### config.mk
export PLATFORM = ihp-sg13g2
export DESIGN_NAME = cpu_multicycle
export DESIGN_NICKNAME = d
export VERILOG_FILES = /design/src/rtl/cpu_multicycle.sv
export SDC_FILE = /design/constraint.sdc
export NUM_CORES = 1
export LEC_CHECK = 0
export BUFFER_PORTS_ARGS = -buffer_cell sg13g2_buf_2
export CORE_MARGIN = 18
export CORE_UTILIZATION = 45
export DETAILED_ROUTE_END_ITERATION = 10
export PLACE_DENSITY = 0.66
export RECOVER_POWER = 25
export SETUP_SLACK_MARGIN = 0.1
export SLEW_MARGIN = 40
export SYNTH_ARGS = -nofsm -noshare
export SYNTH_HDL_FRONTEND = slang
export SYNTH_SLANG_ARGS = --single-unit
### constraint.sdc
create_clock -name CLK -period 3.3 [get_ports CLK]
set_clock_uncertainty 0.15 [all_clocks]
set_input_delay 0.33 -clock CLK [delete_from_list [all_inputs] [get_ports CLK]]
set_output_delay 0.33 -clock CLK [all_outputs]
set_load 0.05 [all_outputs]
### src/rtl/cpu_multicycle.sv
// Multicycle 32-bit-instruction core: FETCH -> DECODE -> EXECUTE -> WRITEBACK, halting on illegal opcodes.
// Register file and PC are cleared asynchronously; operand/result latches carry no reset.
module cpu_multicycle #(
  parameter int DATA_W = 8,
  parameter int NREG   = 8,
  localparam int AW    = $clog2(NREG)
) (
  input  logic              CLK,
  input  logic              RESET,
  output logic [31:0]       PC,
  output logic              INSTR_READ,
  input  logic [31:0]       INSTRUCTION,
  input  logic              INSTR_BUSYWAIT,
  output logic              HALTED,
  input  logic [AW-1:0]     DBG_ADDR,
  output logic [DATA_W-1:0] DBG_DATA
);

  typedef enum logic [2:0] {
    S_FETCH,
    S_DECODE,
    S_EXECUTE,
    S_WRITEBACK,
    S_HALT
  } state_t;

  state_t                   r_state;
  logic [31:0]              r_pc;
  logic [31:0]              r_ir;
  logic                     r_instr_read;
  logic                     r_halted;
  logic [DATA_W-1:0]        r_regs [NREG];
  logic signed [DATA_W-1:0] r_a_p1;
  logic signed [DATA_W-1:0] r_b_p1;
  logic signed [DATA_W-1:0] r_imm_p1;
  logic signed [DATA_W-1:0] r_res_p2;
  logic [31:0]              r_npc_p2;

  logic [7:0]               w_op;
  logic [AW-1:0]            w_dest;
  logic [AW-1:0]            w_src1;
  logic [AW-1:0]            w_src2;
  logic                     w_legal;
  logic                     w_taken;
  logic [31:0]              w_off_ext;
  logic [31:0]              w_npc;
  logic signed [DATA_W-1:0] w_imm;

  assign w_op      = r_ir[31:24];
  assign w_dest    = r_ir[16 +: AW];
  assign w_src1    = r_ir[8 +: AW];
  assign w_src2    = r_ir[0 +: AW];
  assign w_legal   = (w_op <= 8'h07);
  assign w_imm     = DATA_W'($signed(r_ir[7:0]));
  assign w_off_ext = {{24{r_ir[23]}}, r_ir[23:16]};
  assign w_taken   = (w_op == 8'h06) || ((w_op == 8'h07) && (r_a_p1 == r_b_p1));
  assign w_npc     = r_pc + 32'd4 + (w_taken ? {w_off_ext[29:0], 2'b00} : 32'd0);

  assign PC         = r_pc;
  assign INSTR_READ = r_instr_read;
  assign HALTED     = r_halted;
  assign DBG_DATA   = r_regs[DBG_ADDR];

  function automatic logic signed [DATA_W-1:0] f_alu(
    input logic [7:0]               op,
    input logic signed [DATA_W-1:0] a,
    input logic signed [DATA_W-1:0] b,
    input logic signed [DATA_W-1:0] imm
  );
    case (op)
      8'h00:   f_alu = imm;
      8'h01:   f_alu = b;
      8'h02:   f_alu = a + b;
      8'h03:   f_alu = DATA_W'(a + ~b + 1);
      8'h04:   f_alu = a & b;
      8'h05:   f_alu = a | b;
      default: f_alu = '0;
    endcase
  endfunction

  // p1: operand latch in DECODE; p2: ALU result and next PC in EXECUTE
  always_ff @(posedge CLK) begin
    case (r_state)
      S_DECODE: begin
        r_a_p1   <= r_regs[w_src1];
        r_b_p1   <= r_regs[w_src2];
        r_imm_p1 <= w_imm;
      end
      S_EXECUTE: begin
        r_res_p2 <= f_alu(w_op, r_a_p1, r_b_p1, r_imm_p1);
        r_npc_p2 <= w_npc;
      end
      default: ;
    endcase
  end

  // After reset the first FETCH cycle only raises the read request; the word is taken on the next edge.
  always_ff @(posedge CLK or negedge RESET) begin
    if (!RESET) begin
      r_state      <= S_FETCH;
      r_pc         <= '0;
      r_ir         <= '0;
      r_instr_read <= 1'b0;
      r_halted     <= 1'b0;
      for (int i = 0; i < NREG; i++) r_regs[i] <= '0;
    end else begin
      case (r_state)
        S_FETCH: begin
          if (!r_instr_read) begin
            r_instr_read <= 1'b1;
          end else if (!INSTR_BUSYWAIT) begin
            r_ir         <= INSTRUCTION;
            r_instr_read <= 1'b0;
            r_state      <= S_DECODE;
          end
        end
        S_DECODE: begin
          if (w_legal) begin
            r_state  <= S_EXECUTE;
          end else begin
            r_state  <= S_HALT;
            r_halted <= 1'b1;
          end
        end
        S_EXECUTE: r_state <= S_WRITEBACK;
        S_WRITEBACK: begin
          if (w_op <= 8'h05) r_regs[w_dest] <= r_res_p2;
          r_pc         <= r_npc_p2;
          r_instr_read <= 1'b1;
          r_state      <= S_FETCH;
        end
        S_HALT: ;
        default: r_state <= S_FETCH;
      endcase
    end
  end

endmodule

==> flow_metrics.tcl, run 1 <==
set metrics [dict create \
    gr-total-overflow 0 \
    fin_cells 1375 \
    dp_cells 1299 \
    antenna_found_initial 0 \
    synth_top_area_cell "dfrbpq_1" \
    clock-sinks 192 \
    highest_layer "Metal4" \
    clk_pin_slew_worst_paths_ps 30 \
    place_area_mm2 0.0222 \
    setup_viol 0 \
    die_w_um 254 \
    violations "fanout limit" \
    critPathKind "flop to flop" \
    drive_gt1_share_pct 9.45 \
    finalHoldViolCount 0 \
    hpwl_mm 31.4 \
    firstDrtPassIters 5 \
    worstPathMaxFanout 8 \
    whs_endpoint "r_ir[26]$_DFFE_PN0P_" \
    worstMarginPinSlew_ps 658 \
    min_period_ps 2810 \
    grt_pass1_vias 9438 \
    viasPerCell 6.63 \
    reg2reg_slack_ps 490 \
    startpoint_type "flop" \
    ys_warn_count 1 \
    drt_wl_total_mm 41.5 \
    die_height_um 254 \
    drcViolationCount 0 \
    grt_pass1_wl_mm 65.5 \
    taps 0 \
    hold_depth 2 \
    fmax_ghz 0.356 \
    synth_top_cell_area_share_pct 44.1 \
    maxSlewViolCount 0 \
    final_nets 1415 \
    max_cap_viol_count 0 \
    arrival_ps 2900 \
    dp_slack_ps 369 \
    ioPinCount 80 \
    vias 9112 \
    p_leak_nw 1560 \
    synthCells 1170 \
    cts_tree "built" \
    peakVddDrop_uv 11300 \
    diodes 0 \
    wl_metal2_mm 22.2 \
    fanout_violations 1 \
    hold_start "INSTRUCTION[26]" \
    fin_tns_setup_ps 0 \
    wl_metal4_mm 1.02 \
    syn_to_final_growth_pct 13.4 \
    grtUsageTotal_pct 8.58 \
    rsz0062_at_grt "no" \
    clock_latency_ps 380 \
    p_per_area_mw_per_mm2 326 \
    reg2reg_from "r_ir[28]$_DFFE_PN0P_" \
    ys_seq_area_share_pct 44.1 \
    postRouteAntennaNets 0 \
    crit_required_ps 3400 \
    core_area_mm2 0.0467 \
    root_buffer "buf_8" \
    cts_made_buffers 49 \
    reg2regPathDepth 11 \
    cts_max_path_buffers 3 \
    io_buffers 74 \
    metal3WireLength_mm 18.3 \
    h-tree-depth 5 \
    syn_area_mm2 0.0213 \
    worstSetupEndpointType "flop" \
    synth.area.top_cells "dfrbpq_1 44%, mux2_1 13%, mux4_1 8.6%, o21ai_1 3.7%, buf_1 3.6%" \
    setup_ws_ps 495 \
    gp_congestion 0.483 \
    wl_per_cell_um 30.2 \
    ys_types 36 \
    hold_class "input pin to flop" \
    synth-seq-cells 192 \
    maxSlewHeadroom_pct 73.8 \
    postSynthAreaPerCell_um2 18.2 \
    fin_area_mm2 0.0242 \
    drtIter0Drc 587 \
    r2r_end "r_npc_p2[19]$_DFFE_PP_" \
    status "finished, violations left" \
    num_rows 57 \
    fp.dieArea_mm2 0.0643 \
    initial_utilization_pct 45.6 \
    grt_max_degree 17 \
    finalCritPeriodShare_pct 85.0 \
]
## what timing repair did
| action | 4_1_cts | 5_1_grt |
|---|---|---|
| setup endpoints to repair | 0 | 3 |
| resized for setup | 0 | 0 |
| setup buffers | 0 | 1 |
| endpoints found under the hold margin | 23 | 3 |
| hold buffers | 23 | 3 |
## layer usage
metal	up-vias	global-route usage (%)
Metal5	-	0
Metal4	0	0.175
Metal3	187	13.6
Metal2	4216	21.3
Metal1	4709	-
## through the flow
step                      util [%]  total power [mW]  hold WS (ps)
after floorplan                  -              5.37           112
after global placement        47.6              5.67           123
after detailed placement      47.6              5.70           127
after CTS                     51.6              7.90         0.150
after global routing          51.7              8.19          3.04
final                         51.7              7.88          27.9
## state kept, by name (all words and copies together), names as in the netlist
signal,flops
r_res_p2,8
r_a_p1,8
HALTED,1
r_regs,64
r_imm_p1,8
INSTR_READ,1
r_state,3
r_ir,27
PC,32
r_npc_p2,32
r_b_p1,8
## logic make-up (layout without fill, tap and decap cells)
family | count (synthesis) | in the layout | synth area share (%)
xor gates and xnor gates | 54 | 54 | 3.68
buffers and inverters | 157 | 299 | 5.82
AOI/OAI and AO/OA | 204 | 204 | 9.65
DFF | 192 | 192 | 44.1
and+or+nand+nor | 358 | 358 | 14.8
muxes | 204 | 204 | 21.9
other | 1 | 64 | 0.0340
## critical path: stages, from the launching register on
cell and delay, ps:
dfrbpq_1 200, or4_1 280, or2_1 220, nor2_1 270
nand3_1 170, a221oi_1 270, a21o_2 200, a22oi_1 100
a221oi_1 360, mux2_1 240, xnor2_1 110, o21ai_1 100
## Yosys cell counts (all sizes together)
cell	instances
xnor2	34
mux4	48
nor2b	33
a22oi	31
nor4	18
o21ai	86
nand2	94
tiehi	1
nand3	15
nand2b	18
a21oi	55
nor2	72
mux2	156
or2	9
inv	28
a221oi	16
dfrbpq	192
buf	129
and4	7
nand3b	5
or3	3
xor2	20
nor3	24
a21o	16
and2	27
or4	8
nand4	18
and3	7
## worst max-delay path by stage
stage                          from                      to  cells after the start
2_1_floorplan   r_b_p1[1]$_DFFE_PP_  r_npc_p2[17]$_DFFE_PP_                     14
4_1_cts         r_b_p1[4]$_DFFE_PP_  r_npc_p2[19]$_DFFE_PP_                     11
6_report       r_ir[28]$_DFFE_PN0P_  r_npc_p2[19]$_DFFE_PP_                     11
3_5_place_dp    r_b_p1[4]$_DFFE_PP_  r_npc_p2[19]$_DFFE_PP_                     11
5_1_grt         r_a_p1[1]$_DFFE_PP_  r_npc_p2[12]$_DFFE_PP_                     10
3_3_place_gp    r_a_p1[5]$_DFFE_PP_  r_npc_p2[19]$_DFFE_PP_                     11
## layout make-up
cell class / instances / area [um^2]
repair buffers: 222 / 1980
fillers: 2574 / 22600
clock buffers: 49 / 1500
flip-flops and latches: 192 / 9410
multi-input cells: 820 / 10700
inverters: 28 / 152
tie cells: 64 / 464
## power breakdown
part	switching (mW)	total [mW]	internal [mW]
sequential	0.249	3.85	3.60
combinational	0.847	1.85	1.01
clock	0.732	2.17	1.44
## layout by cell type (no fill, tap or decap)
cell type	instances
or3_1	3
and2_1	27
buf_1	120
or4_1	8
buf_8	33
nand2_1	93
or2_1	9
tiehi	64
nor2b_1	33
nand3_1	15
a22oi_1	31
and4_1	7
buf_16	16
xnor2_1	34
inv_1	28
nand2b_1	18
nor4_1	17
dlygate4sd3_1	26
nor2_1	72
mux4_1	48
a21o_2	1
nor3_1	24
a21oi_2	1
o21ai_1	86
a221oi_1	16
and3_1	6
a21oi_1	54
dfrbpq_1	192
and3_2	1
nand2_2	1
mux2_1	156
a21o_1	15
nand3b_1	5
buf_2	76
nor4_2	1
xor2_1	20
nand4_1	18
Power figures use the tool's default switching activity.
==> inputs of run 2 (changes only) <==
==> constraint.sdc (replaced) <==
create_clock -name CLK -period 2.9 [get_ports CLK]
set_clock_uncertainty 0.15 [all_clocks]
set_input_delay 0.29 -clock CLK [delete_from_list [all_inputs] [get_ports CLK]]
set_output_delay 0.29 -clock CLK [all_outputs]
set_load 0.05 [all_outputs]
==> flow_metrics.tcl, run 2 (same netlist as run 1, synthesis figures left out) <==
set metrics [dict create \
    root_buffer "buf_8" \
    holdWs_ps 111 \
    p_per_area_mw_per_mm2 370 \
    clk_pin_slew_worst_paths_ps 30 \
    cts_tree "built" \
    final_nets 1437 \
    drtIter0Drc 484 \
    gp_congestion 0.484 \
    grt_max_degree 17 \
    reg2reg_from "r_b_p1[3]$_DFFE_PP_" \
    taps 0 \
    status "finished, violations left" \
    gr-total-overflow 0 \
    crit_required_ps 3000 \
    p_leak_nw 1550 \
    rsz0062_at_grt "no" \
    worstPathMaxFanout 6 \
    clock_latency_ps 380 \
    core_area_mm2 0.0467 \
    maxSlewViolCount 0 \
    drcViolationCount 0 \
    cts_max_path_buffers 3 \
    die_height_um 254 \
    largest-register "r_regs" \
    num_rows 57 \
    maxSlewHeadroom_pct 81.3 \
    fin_tns_setup_ps 0 \
    firstDrtPassIters 5 \
    grt_pass1_vias 9517 \
    finalHoldViolCount 0 \
    min_period_ps 2610 \
    crit_start "r_b_p1[3]$_DFFE_PP_" \
    drt_wl_total_mm 41.9 \
    arrival_ps 2710 \
    worstMarginPinSlew_ps 468 \
    grtUsageTotal_pct 8.64 \
    viasPerCell 6.59 \
    startpoint_type "flop" \
    fp.dieArea_mm2 0.0643 \
    initial_utilization_pct 45.6 \
    hold_class "input pin to flop" \
    max_cap_viol_count 0 \
    fmax_ghz 0.384 \
    fin_cells 1397 \
    violations "fanout limit" \
    largest_reg_flops 64 \
    drive_gt1_share_pct 9.81 \
    final_cell_mix "192 x dfrbpq_1, 156 x mux2_1, 136 x buf_1" \
    finalCritPeriodShare_pct 89.9 \
    io_buffers 74 \
    critPathKind "flop to flop" \
    vias 9210 \
    syn_to_final_growth_pct 14.4 \
    fanout_violations 1 \
    antenna_found_initial 0 \
    finalPower_mw 9.01 \
    wl_per_cell_um 30.0 \
    cts_made_buffers 49 \
    peakVddDrop_uv 3330 \
    grt_pass1_wl_mm 65.7 \
    ioPinCount 80 \
    clock-sinks 192 \
    hold_start "INSTR_BUSYWAIT" \
    worstSetupEndpointType "flop" \
    setup_viol 0 \
    final_common_cell "dfrbpq_1" \
    h-tree-depth 5 \
    diodes 0 \
    die_w_um 254 \
    hpwl_mm 31.5 \
    dp_cells 1316 \
    postRouteAntennaNets 0 \
]
==> run 2: stage by stage <==
stage | cell area [um^2] | util (%) | setup slack [ps]
CTS | 24300 | 52.0 | 227
global placement | 22400 | 47.9 | 295
detailed placement | 22400 | 47.9 | 249
floorplan | 21800 | - | 483
finish | 24400 | 52.2 | 294
global route | 24400 | 52.2 | 109
==> run 2: per-layer routing <==
layer   share of wire, %  vias to the layer above  routed length [um]  GRT usage [%]
Metal2                54                     4256               22600           21.9
Metal1                 -                     4743                   -              -
Metal3                44                      206               18300           13.5
Metal4               2.4                        5                1010          0.148
Metal5             0.057                        -                  24              0
==> run 2: layout make-up <==
type	count	area (um^2)
fill	2544	22400
inverter	28	152
sequential	192	9410
clock buffer	49	1500
tie	64	464
timing repair buffer	244	2180
multi-input combinational	820	10700
==> run 2: report_power, final <==
group / switching (mW) / internal, mW / total [mW]
combinational: 1.02 / 1.17 / 2.18
sequential: 0.248 / 4.10 / 4.35
clock: 0.843 / 1.64 / 2.48
==> run 2: worst paths after layout <==
check | to | slack, ps | depth (start not counted)
worst max-delay path | r_npc_p2[22]$_DFFE_PP_ | 290 | 13
worst min-delay path | r_state[0]$_DFFE_PN0P_ | 110 | 4
worst max register to register | r_npc_p2[22]$_DFFE_PP_ | 290 | 13
min in group asynchronous | r_regs[51]$_DFFE_PN0P_ | 120 | 1
worst min register to register | r_npc_p2[28]$_DFFE_PP_ | 130 | 2
max in group asynchronous | r_regs[53]$_DFFE_PN0P_ | 1730 | 4
==> run 2: critical path, stage by stage, from the launching register on <==
cell and delay [ps]:
dfrbpq_1 230, xnor2_1 130, buf_1 110, and4_1 270, nand2_2 150, a221oi_1 220, a22oi_1 150, a21o_2 200
a22oi_1 130, buf_1 170, o21ai_1 150, nor4_1 230, nor4_1 80, nand3b_1 100
==> run 2: timing repair <==
| action | 4_1_cts | 5_1_grt |
|---|---|---|
| hold endpoints to repair | 27 | 0 |
| endpoints found under the setup margin | 0 | 16 |
| setup buffers | 0 | 5 |
| gates resized for setup | 0 | 3 |
| hold buffers | 27 | 0 |
==> inputs of run 3 (changes only) <==
--- a/config.mk
+++ b/config.mk
@@ -7,9 +7,9 @@
 export LEC_CHECK = 0
 export BUFFER_PORTS_ARGS = -buffer_cell sg13g2_buf_2
 export CORE_MARGIN = 18
-export CORE_UTILIZATION = 45
+export CORE_UTILIZATION = 61
 export DETAILED_ROUTE_END_ITERATION = 10
-export PLACE_DENSITY = 0.66
+export PLACE_DENSITY = 0.85
 export RECOVER_POWER = 25
 export SETUP_SLACK_MARGIN = 0.1
 export SLEW_MARGIN = 40
==> flow_metrics.tcl, run 3 (same netlist as run 1, synthesis figures left out) <==
set metrics [dict create \
    final_cell_mix "192 x dfrbpq_1, 156 x mux2_1, 142 x buf_1" \
    diodes 0 \
    drt_wl_total_mm 43.2 \
    finalPower_mw 9.04 \
    io_buffers 74 \
    cts_tree "built" \
    core_area_mm2 0.0345 \
    fanout_violations 1 \
    drcViolationCount 0 \
    vias 9764 \
    worstSetupEndpointType "flop" \
    largest_reg_flops 64 \
    maxSlewViolCount 0 \
    crit_required_ps 3010 \
    grt_pass1_wl_mm 66.2 \
    startpoint_type "flop" \
    clk_pin_slew_worst_paths_ps 30 \
    min_period_ps 2650 \
    h-tree-depth 5 \
    antenna_found_initial 0 \
    finalCritPeriodShare_pct 91.4 \
    setup_viol 0 \
    p_leak_nw 810 \
    largest-register "r_regs" \
    critPathKind "flop to flop" \
    rsz0062_at_grt "no" \
    worstMarginPinSlew_ps 460 \
    maxSlewHeadroom_pct 81.6 \
    p_per_area_mw_per_mm2 371 \
    fin_tns_setup_ps 0 \
    gr-total-overflow 0 \
    fmax_ghz 0.377 \
    arrival_ps 2760 \
    viasPerCell 6.96 \
    num_rows 49 \
    postRouteAntennaNets 0 \
    ioPinCount 80 \
    final_common_cell "dfrbpq_1" \
    peakVddDrop_uv 6880 \
    cts_max_path_buffers 3 \
    taps 0 \
    initial_utilization_pct 61.8 \
    finalHoldViolCount 0 \
    grtUsageTotal_pct 11.4 \
    die_height_um 223 \
    cts_made_buffers 49 \
    status "finished, violations left" \
    grt_pass1_vias 9399 \
    final_nets 1442 \
    wl_per_cell_um 30.8 \
    firstDrtPassIters 5 \
    fp.dieArea_mm2 0.0497 \
    fillers 1453 \
    violations "fanout limit" \
    max_cap_viol_count 0 \
    drtIter0Drc 710 \
    drive_gt1_share_pct 9.70 \
    hpwl_mm 30.4 \
    gp_congestion 0.488 \
    syn_to_final_growth_pct 14.4 \
    die_w_um 223 \
    clock_latency_ps 380 \
    clock-sinks 192 \
    grt_max_degree 17 \
    root_buffer "buf_8" \
    worstPathMaxFanout 6 \
    hold_class "input pin to flop" \
]
[run 3: where the power goes]
part	internal [mW]	switching, mW
Sequential	4.10	0.243
Combinational	1.18	1.05
Clock	1.64	0.827
Total	6.91	2.12
[run 3: cell type report]
| type | count | area, um^2 | area share, % |
|---|---|---|---|
| Clock buffer | 49 | 1500 | 6.17 |
| Inverter | 28 | 152 | 0.625 |
| Multi-Input combinational cell | 820 | 10700 | 43.7 |
| Sequential cell | 192 | 9410 | 38.6 |
| Tie cell | 64 | 464 | 1.90 |
| Timing Repair Buffer | 249 | 2200 | 9.01 |
[run 3: path summary, 6_finish.rpt]
kind / from / to / slack [ps] / depth (start not counted)
max: r_ir[31]$_DFFE_PN0P_ / r_npc_p2[23]$_DFFE_PP_ / 250 / 13
max in group asynchronous: RESET / r_regs[54]$_DFFE_PN0P_ / 1600 / 4
min reg2reg: r_npc_p2[20]$_DFFE_PP_ / r_npc_p2[20]$_DFFE_PP_ / 130 / 2
min in group asynchronous: RESET / r_ir[19]$_DFFE_PN0P_ / 140 / 1
min: INSTR_BUSYWAIT / r_state[0]$_DFFE_PN0P_ / 100 / 4
max reg2reg: r_ir[31]$_DFFE_PN0P_ / r_npc_p2[23]$_DFFE_PP_ / 250 / 13
[run 3: critical path, stage by stage (launching register included)]
cell      delay, ps
dfrbpq_1        210
or4_1           290
or2_1           140
nor2_1          220
nand3_1         170
a221oi_1        280
buf_1           130
a21o_2          130
a22oi_1          80
buf_1           140
a21oi_1         160
a21o_1          160
mux2_1          170
a21o_1          110
[run 3: through the flow]
stage / util [%] / worst slack [ps] / std cells / hold slack (ps) / area, um^2
detailed placement: 64.9 / 214 / 1318 / 125 / 22400
floorplan: - / 483 / 1233 / 112 / 21800
global route: 70.7 / 110 / 1402 / 78.1 / 24400
global placement: 64.9 / 267 / 1318 / 123 / 22400
finish: 70.7 / 251 / 1402 / 96.0 / 24400
CTS: 70.5 / 158 / 1394 / 12.8 / 24300
[run 3: timing repair]
| action | 4_1_cts | 5_1_grt |
|---|---|---|
| setup buffers | 0 | 8 |
| hold buffers | 27 | 0 |
| setup endpoints to repair | 0 | 18 |
| hold endpoints to repair | 27 | 0 |
| gates resized for setup | 0 | 3 |
[run 3: routing by layer]
layer | GRT usage [%] | wire [um]
Metal4 | 0.336 | 2720
Metal2 | 30.8 | 23200
Metal3 | 16.2 | 17200
Metal5 | 0 | 90
